--- config.mk ---
export PLATFORM = asap7
export DESIGN_NAME = axis_frame_demux_flat
export DESIGN_NICKNAME = d
export VERILOG_FILES = /design/src/rtl/axis_frame_demux_pkg.sv /design/src/rtl/axis_frame_demux_if.sv /design/src/rtl/axis_frame_demux_out_reg.sv /design/src/rtl/axis_frame_demux.sv /design/src/flat_wrapper.sv
export SDC_FILE = /design/constraint.sdc
export NUM_CORES = 1
export LEC_CHECK = 0
export BUFFER_PORTS_ARGS = -buffer_cell BUFx2_ASAP7_75t_R
export CORE_UTILIZATION = 42
export CORNER = BC
export CTS_CLUSTER_DIAMETER = 5
export DETAILED_ROUTE_END_ITERATION = 10
export PLACE_DENSITY = 0.78
export REMOVE_ABC_BUFFERS = 1
export SETUP_SLACK_MARGIN = 20.0
export SLEW_MARGIN = 20
export SYNTH_ARGS = -nofsm -noshare
export SYNTH_HDL_FRONTEND = slang
export SYNTH_SLANG_ARGS = --single-unit
--- constraint.sdc ---
# times in ps, capacitances in fF
create_clock -name clk_i -period 170 [get_ports clk_i]
set_clock_uncertainty 5 [all_clocks]
set_input_delay 8.5 -clock clk_i [delete_from_list [all_inputs] [get_ports clk_i]]
set_output_delay 8.5 -clock clk_i [all_outputs]
set_load 10 [all_outputs]
--- src/rtl/axis_frame_demux_pkg.sv ---
// rtl/axis_frame_demux_pkg.sv - shared types and constants for the frame demultiplexer
package axis_demux_pkg;

  localparam int DEF_DATA_W  = 16;
  localparam int DEF_NUM_CH  = 4;
  localparam int DEF_SEL_W   = $clog2(DEF_NUM_CH);
  localparam int FRAME_CNT_W = 16;

  typedef logic [DEF_SEL_W-1:0] ch_idx_t;

  typedef struct packed {
    logic [DEF_DATA_W-1:0] data;
    logic                  sof;
    logic                  eol;
  } beat_t;

  function automatic logic sel_in_range(input int unsigned sel, input int unsigned num_ch);
    return sel < num_ch;
  endfunction

endpackage

--- src/rtl/axis_frame_demux_if.sv ---
// rtl/axis_frame_demux_if.sv - slave stream, fanned-out master streams and status of the demux
interface axis_frame_demux_if #(
  parameter int DATA_W = 16,
  parameter int NUM_CH = 4,
  parameter int SEL_W  = $clog2(NUM_CH)
);
  logic [DATA_W-1:0]        s_data_i;
  logic                     s_sof_i;
  logic                     s_eol_i;
  logic                     s_valid_i;
  logic                     s_ready_o;
  logic [NUM_CH*DATA_W-1:0] m_data_o;
  logic [NUM_CH-1:0]        m_sof_o;
  logic [NUM_CH-1:0]        m_eol_o;
  logic [NUM_CH-1:0]        m_valid_o;
  logic [NUM_CH-1:0]        m_ready_i;
  logic [SEL_W-1:0]         select_i;
  logic                     sel_err_o;
  logic                     busy_o;

  // slave: the demux itself; master: the environment around it
  modport slave (
    input  s_data_i, s_sof_i, s_eol_i, s_valid_i, m_ready_i, select_i,
    output s_ready_o, m_data_o, m_sof_o, m_eol_o, m_valid_o, sel_err_o, busy_o
  );

  modport master (
    output s_data_i, s_sof_i, s_eol_i, s_valid_i, m_ready_i, select_i,
    input  s_ready_o, m_data_o, m_sof_o, m_eol_o, m_valid_o, sel_err_o, busy_o
  );
endinterface

--- src/rtl/axis_frame_demux_out_reg.sv ---
// rtl/axis_frame_demux_out_reg.sv - single-entry output register with pass-through ready
module axis_demux_out_reg #(
  parameter int DATA_W = 16,
  parameter int NUM_CH = 4,
  parameter int SEL_W  = $clog2(NUM_CH)
) (
  input  logic              clk_i,
  input  logic              rst_n_i,
  input  logic              load_i,
  input  logic [DATA_W-1:0] data_i,
  input  logic              sof_i,
  input  logic              eol_i,
  input  logic [SEL_W-1:0]  ch_i,
  input  logic              bypass_i,
  input  logic [NUM_CH-1:0] m_ready_i,
  output logic              s_ready_o,
  output logic              valid_o,
  output logic [SEL_W-1:0]  ch_o,
  output logic [DATA_W-1:0] data_o,
  output logic              sof_o,
  output logic              eol_o
);
  logic drain;

  assign drain     = valid_o && m_ready_i[ch_o];
  // bypass lets discarded beats through while a stalled beat is still held
  assign s_ready_o = !valid_o || m_ready_i[ch_o] || bypass_i;

  always_ff @(posedge clk_i or negedge rst_n_i) begin
    if (!rst_n_i) begin
      valid_o <= 1'b0;
      ch_o    <= '0;
      data_o  <= '0;
      sof_o   <= 1'b0;
      eol_o   <= 1'b0;
    end else if (load_i) begin
      valid_o <= 1'b1;
      ch_o    <= ch_i;
      data_o  <= data_i;
      sof_o   <= sof_i;
      eol_o   <= eol_i;
    end else if (drain) begin
      valid_o <= 1'b0;
    end
  end
endmodule

--- src/rtl/axis_frame_demux.sv ---
// rtl/axis_frame_demux.sv - 1-to-N frame demux, destination latched on sof
// Optional per-channel frame counters: AXIS_FRAME_DEMUX_FRAME_CNT_EN
module axis_frame_demux
  import axis_demux_pkg::*;
#(
  parameter int DATA_W = 16,
  parameter int NUM_CH = 4,
  parameter int SEL_W  = $clog2(NUM_CH)
) (
  input  logic clk_i,
  input  logic rst_n_i,
  axis_frame_demux_if.slave bus
`ifdef AXIS_FRAME_DEMUX_FRAME_CNT_EN
  ,
  output logic [NUM_CH*FRAME_CNT_W-1:0] frame_cnt_o
`endif
);
  logic                     rdy_en_q;
  logic [SEL_W-1:0]         route_q;
  logic                     drop_q;
  logic                     sel_err_q;
  logic                     sof_oor;
  logic                     drop_now;
  logic                     accept;
  logic                     load;
  logic                     core_ready;
  logic [SEL_W-1:0]         dest;
  logic                     reg_valid;
  logic [SEL_W-1:0]         reg_ch;
  logic [DATA_W-1:0]        reg_data;
  logic                     reg_sof;
  logic                     reg_eol;
  logic [NUM_CH*DATA_W-1:0] m_data;
  logic [NUM_CH-1:0]        m_sof;
  logic [NUM_CH-1:0]        m_eol;
  logic [NUM_CH-1:0]        m_valid;

  assign sof_oor  = bus.s_sof_i && !sel_in_range(32'(bus.select_i), NUM_CH);
  // an in-range sof ends a dropped frame, so it must wait for the register like any beat
  assign drop_now = (drop_q && !bus.s_sof_i) || sof_oor;
  assign dest     = bus.s_sof_i ? bus.select_i : route_q;

  assign bus.s_ready_o = rdy_en_q && core_ready;
  assign accept        = bus.s_valid_i && bus.s_ready_o;
  assign load          = accept && !drop_now;

  always_ff @(posedge clk_i or negedge rst_n_i) begin
    if (!rst_n_i) begin
      rdy_en_q  <= 1'b0;
      route_q   <= '0;
      drop_q    <= 1'b0;
      sel_err_q <= 1'b0;
    end else begin
      rdy_en_q <= 1'b1;
      if (accept && bus.s_sof_i) begin
        route_q <= bus.select_i;
        drop_q  <= sof_oor;
        if (sof_oor) sel_err_q <= 1'b1;
      end
    end
  end

  axis_demux_out_reg #(
    .DATA_W(DATA_W),
    .NUM_CH(NUM_CH),
    .SEL_W (SEL_W)
  ) u_out_reg (
    .clk_i    (clk_i),
    .rst_n_i  (rst_n_i),
    .load_i   (load),
    .data_i   (bus.s_data_i),
    .sof_i    (bus.s_sof_i),
    .eol_i    (bus.s_eol_i),
    .ch_i     (dest),
    .bypass_i (drop_now),
    .m_ready_i(bus.m_ready_i),
    .s_ready_o(core_ready),
    .valid_o  (reg_valid),
    .ch_o     (reg_ch),
    .data_o   (reg_data),
    .sof_o    (reg_sof),
    .eol_o    (reg_eol)
  );

  always_comb begin
    m_data  = '0;
    m_sof   = '0;
    m_eol   = '0;
    m_valid = '0;
    for (int k = 0; k < NUM_CH; k++) begin
      if (reg_valid && reg_ch == SEL_W'(k)) begin
        m_valid[k]                  = 1'b1;
        m_sof[k]                    = reg_sof;
        m_eol[k]                    = reg_eol;
        m_data[k*DATA_W +: DATA_W]  = reg_data;
      end
    end
  end

  assign bus.m_data_o  = m_data;
  assign bus.m_sof_o   = m_sof;
  assign bus.m_eol_o   = m_eol;
  assign bus.m_valid_o = m_valid;
  assign bus.sel_err_o = sel_err_q;
  assign bus.busy_o    = reg_valid;

`ifdef AXIS_FRAME_DEMUX_FRAME_CNT_EN
  logic [NUM_CH*FRAME_CNT_W-1:0] cnt_q;

  always_ff @(posedge clk_i or negedge rst_n_i) begin
    if (!rst_n_i) begin
      cnt_q <= '0;
    end else begin
      for (int k = 0; k < NUM_CH; k++) begin
        if (m_valid[k] && bus.m_ready_i[k] && m_sof[k])
          cnt_q[k*FRAME_CNT_W +: FRAME_CNT_W] <= cnt_q[k*FRAME_CNT_W +: FRAME_CNT_W] + FRAME_CNT_W'(1);
      end
    end
  end

  assign frame_cnt_o = cnt_q;
`endif
endmodule
--- src/flat_wrapper.sv ---
// flat-port wrapper written by rule: the top's interface ports become plain ports
module axis_frame_demux_flat import axis_demux_pkg::*;
#(
  parameter int DATA_W = 16,
  parameter int NUM_CH = 4,
  parameter int SEL_W  = $clog2(NUM_CH)
)
  (clk_i, rst_n_i, bus_s_data_i, bus_s_sof_i, bus_s_eol_i, bus_s_valid_i, bus_m_ready_i, bus_select_i, bus_s_ready_o, bus_m_data_o, bus_m_sof_o, bus_m_eol_o, bus_m_valid_o, bus_sel_err_o, bus_busy_o);
  axis_frame_demux_if #(.DATA_W(DATA_W), .NUM_CH(NUM_CH), .SEL_W(SEL_W)) bus_i ();
  input  logic clk_i;
  input  logic rst_n_i;
  input wire logic [$bits(bus_i.s_data_i)-1:0] bus_s_data_i;
  input wire logic [$bits(bus_i.s_sof_i)-1:0] bus_s_sof_i;
  input wire logic [$bits(bus_i.s_eol_i)-1:0] bus_s_eol_i;
  input wire logic [$bits(bus_i.s_valid_i)-1:0] bus_s_valid_i;
  input wire logic [$bits(bus_i.m_ready_i)-1:0] bus_m_ready_i;
  input wire logic [$bits(bus_i.select_i)-1:0] bus_select_i;
  output wire logic [$bits(bus_i.s_ready_o)-1:0] bus_s_ready_o;
  output wire logic [$bits(bus_i.m_data_o)-1:0] bus_m_data_o;
  output wire logic [$bits(bus_i.m_sof_o)-1:0] bus_m_sof_o;
  output wire logic [$bits(bus_i.m_eol_o)-1:0] bus_m_eol_o;
  output wire logic [$bits(bus_i.m_valid_o)-1:0] bus_m_valid_o;
  output wire logic [$bits(bus_i.sel_err_o)-1:0] bus_sel_err_o;
  output wire logic [$bits(bus_i.busy_o)-1:0] bus_busy_o;
  assign bus_i.s_data_i = bus_s_data_i;
  assign bus_i.s_sof_i = bus_s_sof_i;
  assign bus_i.s_eol_i = bus_s_eol_i;
  assign bus_i.s_valid_i = bus_s_valid_i;
  assign bus_i.m_ready_i = bus_m_ready_i;
  assign bus_i.select_i = bus_select_i;
  assign bus_s_ready_o = bus_i.s_ready_o;
  assign bus_m_data_o = bus_i.m_data_o;
  assign bus_m_sof_o = bus_i.m_sof_o;
  assign bus_m_eol_o = bus_i.m_eol_o;
  assign bus_m_valid_o = bus_i.m_valid_o;
  assign bus_sel_err_o = bus_i.sel_err_o;
  assign bus_busy_o = bus_i.busy_o;
  axis_frame_demux #(.DATA_W(DATA_W), .NUM_CH(NUM_CH), .SEL_W(SEL_W)) u_core (.clk_i(clk_i), .rst_n_i(rst_n_i), .bus(bus_i));
endmodule
==> flow_metrics.py, run 1 <==
metrics = {
    "drt": {
        "antenna_left": 0,
        "drc_errors": 0,
        "drt-wirelength-per-cell_um": 2.036,
        "via_per_inst": 5.800,
        "via_count": 2546,
        "drt-total-wl_um": 894,
        "first_iter_violations": 55,
        "first_pass_iters": 3,
    },
    "logic_synthesis": {
        "synth_comb_area_leader": "simple AND/OR/NAND/NOR gates",
        "yosys.area_share.simple": 0.3739,
        "synth_top_area_cell": "DFFASRHQNx1",
        "yosysMostFrequentCell": "NOR2x1",
        "synth_compound_area_frac": 0.1246,
        "synthAdderAreaFrac": 0,
        "syn_area_per_cell_um2": 0.1222,
        "synth_area_leaders": "DFFASRHQNx1, NOR2x1, OA21x2",
        "yosysWarnings": 1,
        "synth_flop_cell": "DFFASRHQNx1",
        "ys_types": 20,
        "synthDominantCellAreaShare": 0.3668,
        "synth-xor-area-share": 0,
        "yosys-top-cells-count": "NOR2x1, DFFASRHQNx1, NAND2x1",
        "postSynthCellCount": 203,
        "ys_ff_latch": 24,
        "synth_area_um2": 24.80,
        "async_reset_ff_frac": 1.000,
        "synth_seq_area_share": 0.3668,
    },
    "power_and_ir_drop": {
        "p_int_w": 0.0009534,
        "p_per_area_nw_per_um2": 40390,
        "power.share.clock": 0.059,
        "power_switching_w": 0.001090,
        "netSwitchingFraction": 0.5334,
        "pwr-share-comb": 0.692,
        "finalPower_w": 0.002044,
        "p_leak_nw": 36.98,
        "p_seq_frac": 0.250,
        "vdd_ir_drop_max_mv": 9.287,
    },
    "floorplan": {
        "fp.dieArea_um2": 93.78,
        "start_util": 0.4309,
        "io_pins": 106,
        "num_rows": 28,
        "fp.coreArea_um2": 57.56,
        "die-height_um": 9.684,
        "dieWidth_um": 9.684,
    },
    "worst_setup_path": {
        "cp_cell_sequence": "BUFx3 > INVx2 > AND2x4 > BUFx6f > NAND2x2 > BUFx6f > NOR2x2 > BUFx6f",
        "cp.required_ps": 157,
        "startpoint_type": "flop",
        "cp_slowest_stage_delay_ps": 48,
        "r2r-start": "u_core.u_out_reg.ch_o[1]$_DFFE_PN0P_",
        "critPathMaxFanout": 7,
        "path_class": "reg -> out",
        "slowest_stage": "DFFASRHQNx1",
        "crit_top_cell": "BUFx6f",
        "arrival_ps": 202,
        "crit_path_end_kind": "output port",
        "r2r_end": "u_core.u_out_reg.data_o[1]$_DFFE_PN0P_",
        "reg2reg_slack_ps": -32,
        "reg2reg_depth": 7,
    },
    "layout": {
        "n_antenna_cell": 0,
        "multiInputGateArea_um2": 17.22,
        "filler_cell_count": 186,
        "regArea_um2": 9.098,
        "area_growth_pct": 104.0,
        "nets": 411,
        "final_core_util": 0.8789,
        "post_route_cells_drive_above_1_share": 0.7781,
    },
    "clocking": {
        "insertion_delay_ps": 38,
        "tritoncts": "built",
        "cts.sinks": 24,
        "cts_buffer_depth": 2,
        "cts_max_level": 1,
        "root_buffer": "BUFx2",
        "clk_pin_slew_worst_paths_ps": 33,
        "numCtsBuffers": 3,
    },
    "timing": {
        "final_max_slew_viol_count": 0,
        "fin_tns_setup_ps": -3709,
        "rsz0062_at_grt": "true",
        "worst_pin_slew_ps": 87.30,
        "setup_ws_ps": -45.79,
        "max_slew_margin": 0.7272,
        "whs_ps": 1.097,
        "fin_crit_ps": 215.8,
        "fin_crit_sh": 1.269,
        "hold_viol": 0,
        "setup_viol": 99,
        "max_freq_mhz": 4634,
    },
    "min_path": {
        "hold_class": "in -> reg",
        "worstHoldEndpoint": "u_core.u_out_reg.data_o[13]$_DFFE_PN0P_",
        "hp-start": "bus_s_data_i[13]",
        "hold_depth": 4,
    },
    "outcome": {
        "status": "finished, violations left",
        "violations": "setup timing",
    },
    "grt": {
        "grt-ovfl-total": 0,
        "grt_usage": 0.1089,
        "grt_pass1_wl_mm": 1.238,
        "grt_pass1_vias": 2503,
        "grt_max_degree": 25,
    },
    "flow_run": {
        "maxCapViolCount": 0,
    },
    "placed_design": {
        "gp_congestion": 0.5289,
        "pre_cts_ws_ps": -22.61,
        "place_hpwl_um": 495.3,
        "numPortBuffers": 104,
    },
}
==> through the flow <==
stage,area (um^2),std cells
final,50.59,439
after global routing,50.59,439
after CTS,46.90,435
after detailed placement,34.64,377
after global placement,34.64,377
after floorplan,23.09,197
==> kinds of logic after synthesis <==
kind of cell           after synthesis
DFF                                 24
other                                2
AOI/OAI and AO/OA                   30
buffers and inverters               41
and+or+nand+nor                    106
==> how the worst max path moves through the flow <==
stage,from,endpoint,slack [ps],cells after the start
CTS,u_core.u_out_reg.valid_o$_DFFE_PN0P_,bus_m_data_o[51],-41,6
detailed placement,u_core.u_out_reg.ch_o[1]$_DFFE_PN0P_,u_core.u_out_reg.data_o[11]$_DFFE_PN0P_,-23,6
finish,u_core.u_out_reg.valid_o$_DFFE_PN0P_,bus_m_data_o[5],-46,8
global route,u_core.u_out_reg.ch_o[0]$_DFFE_PN0P_,bus_m_data_o[45],-52,6
global placement,u_core.u_out_reg.ch_o[1]$_DFFE_PN0P_,u_core.u_out_reg.data_o[0]$_DFFE_PN0P_,-19,6
floorplan,u_core.u_out_reg.valid_o$_DFFE_PN0P_,u_core.route_q[0]$_DFFE_PN0P_,-118,5
==> power by group through the flow <==
stage          sequential [W]  clock [W]  combinational, W
6_report             0.000510   0.000120           0.00141
5_1_grt              0.000514   0.000125           0.00144
4_1_cts              0.000452   0.000118           0.00129
3_5_place_dp         0.000432          0          0.000984
3_3_place_gp         0.000431          0          0.000978
2_1_floorplan        0.000430          0          0.000721
==> layout make-up <==
| class | instances | share of cell area |
|---|---|---|
| Multi-Input combinational cell | 136 | 0.3403 |
| Tie cell | 26 | 0.02248 |
| Sequential cell | 24 | 0.1798 |
| Clock buffer | 4 | 0.007781 |
| Inverter | 11 | 0.01210 |
| Timing Repair Buffer | 182 | 0.4052 |
| Tap cell | 56 | 0.03228 |
==> cells in the final DEF, fill, tap and decap left out <==
master	instances
AND2x4	1
OA21x2	21
NAND2x1	5
OAI21x1	2
TIELOx1	1
OR3x2	2
NAND2x2	19
INVx2	3
AND3x1	2
INVx1	5
NOR2x1	15
AO21x1	5
BUFx6f	96
OR2x6	1
NOR2x2	61
INVx3	3
BUFx3	13
TIEHIx1	25
BUFx2	75
AO221x2	1
BUFx8	1
DFFASRHQNx1	24
AO22x1	1
BUFx4f	1
==> registers in the layout, indices dropped and copies added, names as in the netlist <==
register                  flops
u_core.rdy_en_q               1
u_core.u_out_reg.sof_o        1
u_core.u_out_reg.data_o      16
u_core.route_q                2
u_core.u_out_reg.valid_o      1
u_core.u_out_reg.ch_o         2
u_core.u_out_reg.eol_o        1
==> timing repair <==
action                     CTS  global route
hold endpoints to repair    46             1
resized for setup          282            65
gates cloned                 7             0
setup endpoints to repair   99            99
pin swaps                    4             5
hold buffers                44             1
setup buffers                3             3
==> worst max-delay path, delay by kind of cell, from the launching register on <==
| kind | cells | cell delay [ps] |
|---|---|---|
| buffers and inverters | 5 | 75 |
| flip-flops | 1 | 48 |
| AND/OR/NAND/NOR | 3 | 37 |
==> routing by layer <==
| metal | GRT usage | wire length, um |
|---|---|---|
| M7 | 0 | 0 |
| M3 | 0.2532 | 502 |
| M2 | 0.1935 | 250 |
| M6 | 0 | 0 |
| M4 | 0.03784 | 98 |
| M5 | 0.03946 | 43 |
Note: power is estimated with default switching activity, not from simulation.
==> run 2, diff against run 1 <==
--- a/config.mk
+++ b/config.mk
@@ -6,11 +6,12 @@
 export NUM_CORES = 1
 export LEC_CHECK = 0
 export BUFFER_PORTS_ARGS = -buffer_cell BUFx2_ASAP7_75t_R
-export CORE_UTILIZATION = 42
+export CORE_UTILIZATION = 50
 export CORNER = BC
 export CTS_CLUSTER_DIAMETER = 5
 export DETAILED_ROUTE_END_ITERATION = 10
-export PLACE_DENSITY = 0.78
+export GPL_ROUTABILITY_DRIVEN = 1
+export PLACE_DENSITY = 0.87
 export REMOVE_ABC_BUFFERS = 1
 export SETUP_SLACK_MARGIN = 20.0
 export SLEW_MARGIN = 20
==> constraint.sdc (replaced) <==
# times in ps, capacitances in fF
create_clock -name clk_i -period 270 [get_ports clk_i]
set_clock_uncertainty 5 [all_clocks]
set_input_delay 13.5 -clock clk_i [delete_from_list [all_inputs] [get_ports clk_i]]
set_output_delay 13.5 -clock clk_i [all_outputs]
set_load 10 [all_outputs]
==> run 2 against run 1 <==
Routed wire length decreased by 29%; the flow now finishes without violations; first-iteration DRC count fell by 62%; largest power group unchanged; register-to-register slack better by 69 ps; highest routed layer unchanged.
==> flow_metrics.py, run 2 (synthesis gave the netlist of run 1 again) <==
metrics = {
    "outcome": {
        "status": "finished clean",
    },
    "clocking": {
        "insertion_delay_ps": 35,
        "tritoncts": "built",
        "cts_buffer_depth": 2,
        "clk_pin_slew_worst_paths_ps": 28,
        "cts_max_level": 1,
        "cts.sinks": 24,
        "numCtsBuffers": 3,
        "root_buffer": "BUFx2",
    },
    "worst_setup_path": {
        "slowest_stage": "DFFASRHQNx1",
        "r2r_end": "u_core.u_out_reg.sof_o$_DFFE_PN0P_",
        "cp_cell_sequence": "NOR2x1 > NAND2x1 > BUFx6f > NOR2x1 > BUFx2",
        "startpoint_type": "flop",
        "cp_slowest_stage_delay_ps": 57,
        "reg2reg_depth": 7,
        "critPathMaxFanout": 11,
        "cp.required_ps": 252,
        "path_buf_inv": 2,
        "crit_top_cell": "NOR2x1",
        "crit_path_end_kind": "output port",
        "reg2reg_slack_ps": 37,
        "path_class": "reg -> out",
        "arrival_ps": 227,
        "r2r-start": "u_core.u_out_reg.ch_o[1]$_DFFE_PN0P_",
        "cpLargestDelayFamily": "simple AND/OR/NAND/NOR gates",
        "crit_path_start": "u_core.u_out_reg.ch_o[0]$_DFFE_PN0P_",
    },
    "layout": {
        "filler_cell_count": 258,
        "design_area_um2": 36.35,
        "nets": 383,
        "post_route_cells_drive_above_1_share": 0.5113,
        "area_growth_pct": 46.56,
        "top_register": "u_core.u_out_reg.data_o",
        "mostFrequentLayoutCells": "BUFx2, NOR2x1, TIEHIx1",
        "multiInputGateArea_um2": 12.36,
        "n_antenna_cell": 0,
        "largest_reg_flops": 16,
        "regArea_um2": 9.098,
        "largestRegisters": "u_core.u_out_reg.data_o: 16 flops, u_core.route_q: 2 flops, u_core.u_out_reg.ch_o: 2 flops",
        "final_common_cell": "BUFx2",
    },
    "power_and_ir_drop": {
        "p_int_w": 0.0003913,
        "netSwitchingFraction": 0.5775,
        "vdd_ir_drop_max_mv": 5.212,
        "p_seq_frac": 0.294,
        "pwr-share-comb": 0.647,
        "power_switching_w": 0.0005350,
        "power.share.clock": 0.058,
        "p_leak_nw": 19.06,
        "finalPower_w": 0.0009264,
        "p_per_area_nw_per_um2": 25490,
    },
    "timing": {
        "setup_ws_ps": 24.87,
        "fin_tns_setup_ps": 0,
        "max_slew_margin": 0.7402,
        "final_max_slew_viol_count": 0,
        "fin_crit_ps": 245.1,
        "max_freq_mhz": 4079,
        "worst_pin_slew_ps": 83.13,
        "fin_crit_sh": 0.9079,
        "hold_viol": 0,
        "setup_viol": 0,
        "rsz0062_at_grt": "true",
    },
    "floorplan": {
        "fp.coreArea_um2": 47.02,
        "start_util": 0.5275,
        "dieWidth_um": 9.042,
        "fp.dieArea_um2": 81.76,
        "num_rows": 25,
        "io_pins": 106,
        "die-height_um": 9.042,
    },
    "drt": {
        "antenna_left": 0,
        "first_pass_iters": 4,
        "drc_errors": 0,
        "via_per_inst": 5.394,
        "drt-total-wl_um": 638,
        "drt-wirelength-per-cell_um": 1.579,
        "via_count": 2179,
        "first_iter_violations": 21,
    },
    "grt": {
        "grt_usage": 0.09535,
        "grt_pass1_vias": 2142,
        "grt_max_degree": 43,
        "grt-ovfl-total": 0,
        "grt_pass1_wl_um": 967,
    },
    "placed_design": {
        "place_hpwl_um": 469.8,
        "placed_area_um2": 32.89,
        "numPortBuffers": 104,
        "gp_congestion": 0.5187,
        "pre_cts_ws_ps": 54.85,
    },
    "min_path": {
        "hold_class": "in -> async",
    },
    "flow_run": {
        "maxCapViolCount": 0,
    },
}
[run 2: cell types whose count changed in the layout (fill, tap and decap cells not counted), sizes merged]
cell | before | now
BUF | 186 | 157
[run 2: final cells by class]
| class | instances | area share |
|---|---|---|
| repair buffers | 154 | 0.3185 |
| tie cells | 26 | 0.03129 |
| multi-input cells | 136 | 0.3402 |
| well taps | 50 | 0.04011 |
| clock buffers | 3 | 0.006017 |
| flip-flops and latches | 24 | 0.2503 |
| inverters | 11 | 0.01364 |
[run 2: through the flow]
step	hold WS, ps	instances	util
after detailed placement	21.80	357	0.6995
after CTS	2.659	402	0.7693
final	1.018	404	0.7730
after global routing	2.553	404	0.7730
after global placement	21.49	357	0.6995
after floorplan	-8.404	197	-
[run 2: tightest hold or removal path, stage by stage]
cell	delay, ps
BUFx2	10
BUFx2	12
BUFx2	35
[run 2: what timing repair did]
action                     in CTS  in global routing
hold endpoints to repair       46                  0
hold buffers                   42                  0
setup endpoints to repair      16                 28
gates resized for setup         0                  0
setup buffers                   0                  2
[run 2: power groups by stage]
stage / Sequential [W] / Clock [W] / Combinational (W)
6_report: 0.000273 / 0.0000539 / 0.000600
5_1_grt: 0.000276 / 0.0000570 / 0.000616
4_1_cts: 0.000275 / 0.0000539 / 0.000592
3_5_place_dp: 0.000278 / 0 / 0.000578
3_3_place_gp: 0.000277 / 0 / 0.000573
2_1_floorplan: 0.000271 / 0 / 0.000454
[run 2: routing by layer]
metal | routed length, um | vias to the layer above | share of wire | global-route usage
M2 | 199 | 1085 | 0.31 | 0.1778
M7 | 0 | - | 0 | 0
M1 | - | 879 | - | -
M6 | 0 | 0 | 0 | 0
M4 | 79 | 51 | 0.12 | 0.04010
M5 | 38 | 0 | 0.060 | 0.03544
M3 | 320 | 164 | 0.50 | 0.2095
[run 2: worst max path at each step]
stage / to / depth (start not counted)
floorplan: u_core.route_q[0]$_DFFE_PN0P_ / 5
global placement: u_core.u_out_reg.sof_o$_DFFE_PN0P_ / 6
detailed placement: u_core.u_out_reg.sof_o$_DFFE_PN0P_ / 6
CTS: bus_m_data_o[19] / 4
global route: bus_m_data_o[28] / 5
finish: bus_m_data_o[19] / 5
==> run 3, diff against run 2 <==
--- a/config.mk
+++ b/config.mk
@@ -5,8 +5,10 @@
 export SDC_FILE = /design/constraint.sdc
 export NUM_CORES = 1
 export LEC_CHECK = 0
+export ABC_AREA = 1
 export BUFFER_PORTS_ARGS = -buffer_cell BUFx2_ASAP7_75t_R
-export CORE_UTILIZATION = 50
+export CORE_MARGIN = 2
+export CORE_UTILIZATION = 51
 export CORNER = BC
 export CTS_CLUSTER_DIAMETER = 5
 export DETAILED_ROUTE_END_ITERATION = 10
==> run 3 against run 2 <==
Sequential share of layout area fell by 2.0 points; sequential power fell by 4%; clock-buffer cell count did not move; synthesized cell count is 5.4% higher; total power increased by 25%; global-route usage down 1.7 points; die area is 52% higher; area after synthesis is 5.6% higher; design area grew 8.7%; utilization increased by 5.4 points; largest power group unchanged; highest routed layer unchanged.
==> flow_metrics.py, run 3 <==
metrics = {
    "logic_synthesis": {
        "yosys-top-cells-count": "AND3x1, INVx1, DFFASRHQNx1",
        "async_reset_ff_frac": 1.000,
        "ys_types": 20,
        "synth_flop_cell": "DFFASRHQNx1",
        "synth_top_area_cell": "DFFASRHQNx1",
        "ys_ff_latch": 24,
        "synthDominantCellAreaShare": 0.3474,
        "syn_area_per_cell_um2": 0.1224,
        "postSynthCellCount": 214,
        "yosysWarnings": 1,
        "yosysMostFrequentCell": "AND3x1",
        "synth_seq_area_share": 0.3474,
        "synth_area_leaders": "DFFASRHQNx1, AND3x1, OAI21x1",
        "synth_area_um2": 26.19,
    },
    "timing": {
        "max_freq_mhz": 4294,
        "fin_crit_sh": 0.8625,
        "hold_viol": 0,
        "max_slew_margin": 0.7416,
        "worst_pin_slew_ps": 82.69,
        "fin_crit_ps": 232.9,
        "final_max_slew_viol_count": 0,
        "setup_viol": 0,
        "whs_ps": 2.795,
        "rsz0062_at_grt": "false",
    },
    "min_path": {
        "hold_depth": 5,
        "worstHoldEndpoint": "u_core.route_q[1]$_DFFE_PN0P_",
        "hp-start": "bus_s_valid_i",
        "hold_class": "in -> reg",
    },
    "placed_design": {
        "place_hpwl_um": 631.8,
        "gp_congestion": 0.5320,
        "numPortBuffers": 104,
    },
    "clocking": {
        "insertion_delay_ps": 39,
        "cts_max_level": 1,
        "numCtsBuffers": 3,
        "cts.sinks": 24,
        "clk_pin_slew_worst_paths_ps": 34,
        "tritoncts": "built",
        "root_buffer": "BUFx2",
        "cts_buffer_depth": 2,
    },
    "drt": {
        "via_per_inst": 6.046,
        "drt-wirelength-per-cell_um": 1.888,
        "via_count": 2636,
        "first_pass_iters": 4,
        "first_iter_violations": 107,
        "antenna_left": 0,
        "drt-total-wl_um": 823,
        "drc_errors": 0,
    },
    "layout": {
        "n_antenna_cell": 0,
        "post_route_cells_drive_above_1_share": 0.4767,
        "top_register": "u_core.u_out_reg.data_o",
        "area_growth_pct": 50.83,
        "largest_reg_flops": 16,
        "multiInputGateArea_um2": 13.97,
        "filler_cell_count": 239,
        "nets": 414,
        "largestRegisters": "u_core.u_out_reg.data_o: 16 flops, u_core.route_q: 2 flops, u_core.u_out_reg.ch_o: 2 flops",
        "mostFrequentLayoutCells": "BUFx2, AND3x1, INVx1, TIEHIx1, DFFASRHQNx1",
        "regArea_um2": 9.098,
        "final_common_cell": "BUFx2",
    },
    "power_and_ir_drop": {
        "netSwitchingFraction": 0.6000,
        "p_seq_frac": 0.226,
        "p_per_area_nw_per_um2": 29210,
        "power.share.clock": 0.054,
        "vdd_ir_drop_max_mv": 5.515,
        "pwr-share-comb": 0.720,
        "finalPower_w": 0.001154,
        "p_leak_nw": 22.16,
        "power_switching_w": 0.0006923,
        "p_int_w": 0.0004615,
    },
    "floorplan": {
        "start_util": 0.5484,
        "io_pins": 106,
        "die-height_um": 11.17,
        "dieWidth_um": 11.17,
        "fp.dieArea_um2": 124.7,
        "num_rows": 25,
        "fp.coreArea_um2": 47.75,
    },
    "worst_setup_path": {
        "cp.required_ps": 252,
        "cp_cell_sequence": "BUFx3 > NOR2x1 > BUFx3 > AND3x1 > BUFx2",
        "reg2reg_slack_ps": 38,
        "crit_top_cell": "BUFx3",
        "reg2reg_depth": 10,
        "r2r-start": "u_core.u_out_reg.ch_o[1]$_DFFE_PN0P_",
        "startpoint_type": "flop",
        "crit_path_end_kind": "output port",
        "r2r_end": "u_core.route_q[1]$_DFFE_PN0P_",
        "arrival_ps": 214,
        "slowest_stage": "DFFASRHQNx1",
        "path_class": "reg -> out",
        "cp_slowest_stage_delay_ps": 55,
        "critPathMaxFanout": 19,
    },
    "grt": {
        "grt_pass1_vias": 2458,
        "grt_pass1_wl_mm": 1.267,
        "grt_max_degree": 43,
        "grt_usage": 0.07857,
        "grt-ovfl-total": 0,
    },
    "outcome": {
        "status": "finished clean",
    },
    "flow_run": {
        "maxCapViolCount": 0,
    },
}
==> run 3: cell count changes in the layout (fill, tap and decap cells not counted), moves of 3 or more <==
cell and change:
NAND2x2 +9, INVx1 +15, AND3x1 +73, OAI21x1 +19
NAND2x1 -7, NOR2x1 -71, OA21x2 -21, AOI21x1 +4
BUFx2 +4, BUFx3 +6, NOR2x2 +3, INVx3 +3
==> run 3: worst max-delay path, delay by kind of cell, from the launching register on <==
| kind | cells | cell delay, ps |
|---|---|---|
| AND/OR/NAND/NOR | 2 | 36 |
| flip-flops | 1 | 55 |
| buffers and inverters | 3 | 75 |
==> run 3: final cells by class <==
type,count,share of cell area
Clock buffer,3,0.005537
Clock inverter,1,0.001846
Inverter,28,0.03285
Multi-Input combinational cell,141,0.3536
Sequential cell,24,0.2303
Tap cell,50,0.03691
Tie cell,26,0.02879
Timing Repair Buffer,163,0.3101
==> run 3: through the flow <==
stage	instance area, um^2	std cells	setup TNS (ps)	utilization	setup slack (ps)
2_1_floorplan	25.49	219	-1420	-	-25.08
3_3_place_gp	35.40	381	0	0.7414	43.58
3_5_place_dp	35.40	381	0	0.7414	39.49
4_1_cts	39.05	431	0	0.8177	27.62
5_1_grt	39.50	436	0	0.8272	30.63
6_report	39.50	436	0	0.8272	37.12
==> run 3: logic make-up after synthesis <==
kind of cell    synth area share
simple gates              0.4120
other cells             0.003341
flops                     0.3474
buf+inv                   0.1158
compound gates            0.1214
==> run 3: worst max path at each step <==
stage / from / end / slack, ps / cells after the start
final: u_core.u_out_reg.ch_o[1]$_DFFE_PN0P_ / bus_m_data_o[56] / 37 / 5
after global routing: u_core.u_out_reg.ch_o[0]$_DFFE_PN0P_ / u_core.route_q[0]$_DFFE_PN0P_ / 31 / 11
after CTS: u_core.u_out_reg.valid_o$_DFFE_PN0P_ / bus_m_data_o[47] / 28 / 4
after detailed placement: u_core.u_out_reg.ch_o[1]$_DFFE_PN0P_ / u_core.u_out_reg.ch_o[0]$_DFFE_PN0P_ / 39 / 8
after global placement: u_core.u_out_reg.ch_o[1]$_DFFE_PN0P_ / u_core.u_out_reg.ch_o[0]$_DFFE_PN0P_ / 44 / 8
after floorplan: u_core.u_out_reg.valid_o$_DFFE_PN0P_ / bus_m_valid_o[0] / -25 / 2
==> run 3: power by group through the flow <==
stage	logic [W]	clock network, W	registers (W)
6_report	0.000830	0.0000627	0.000261
5_1_grt	0.000857	0.0000674	0.000265
4_1_cts	0.000798	0.0000625	0.000270
3_5_place_dp	0.000783	0	0.000274
3_3_place_gp	0.000774	0	0.000272
2_1_floorplan	0.000620	0	0.000267
==> run 3: metal layers <==
metal | vias up | global-route usage | wire length, um
M1 | 1015 | - | -
M2 | 1326 | 0.1402 | 238
M3 | 218 | 0.1760 | 432
M4 | 77 | 0.03127 | 92
M5 | 0 | 0.03114 | 59
M6 | 0 | 0 | 0
M7 | - | 0 | 0
==> run 3: timing repair <==
item | in CTS | in global routing
hold buffers | 46 | 0
gates resized for setup | 0 | 1
setup endpoints to repair | 0 | 43
setup buffers | 0 | 5
endpoints found under the hold margin | 46 | 0
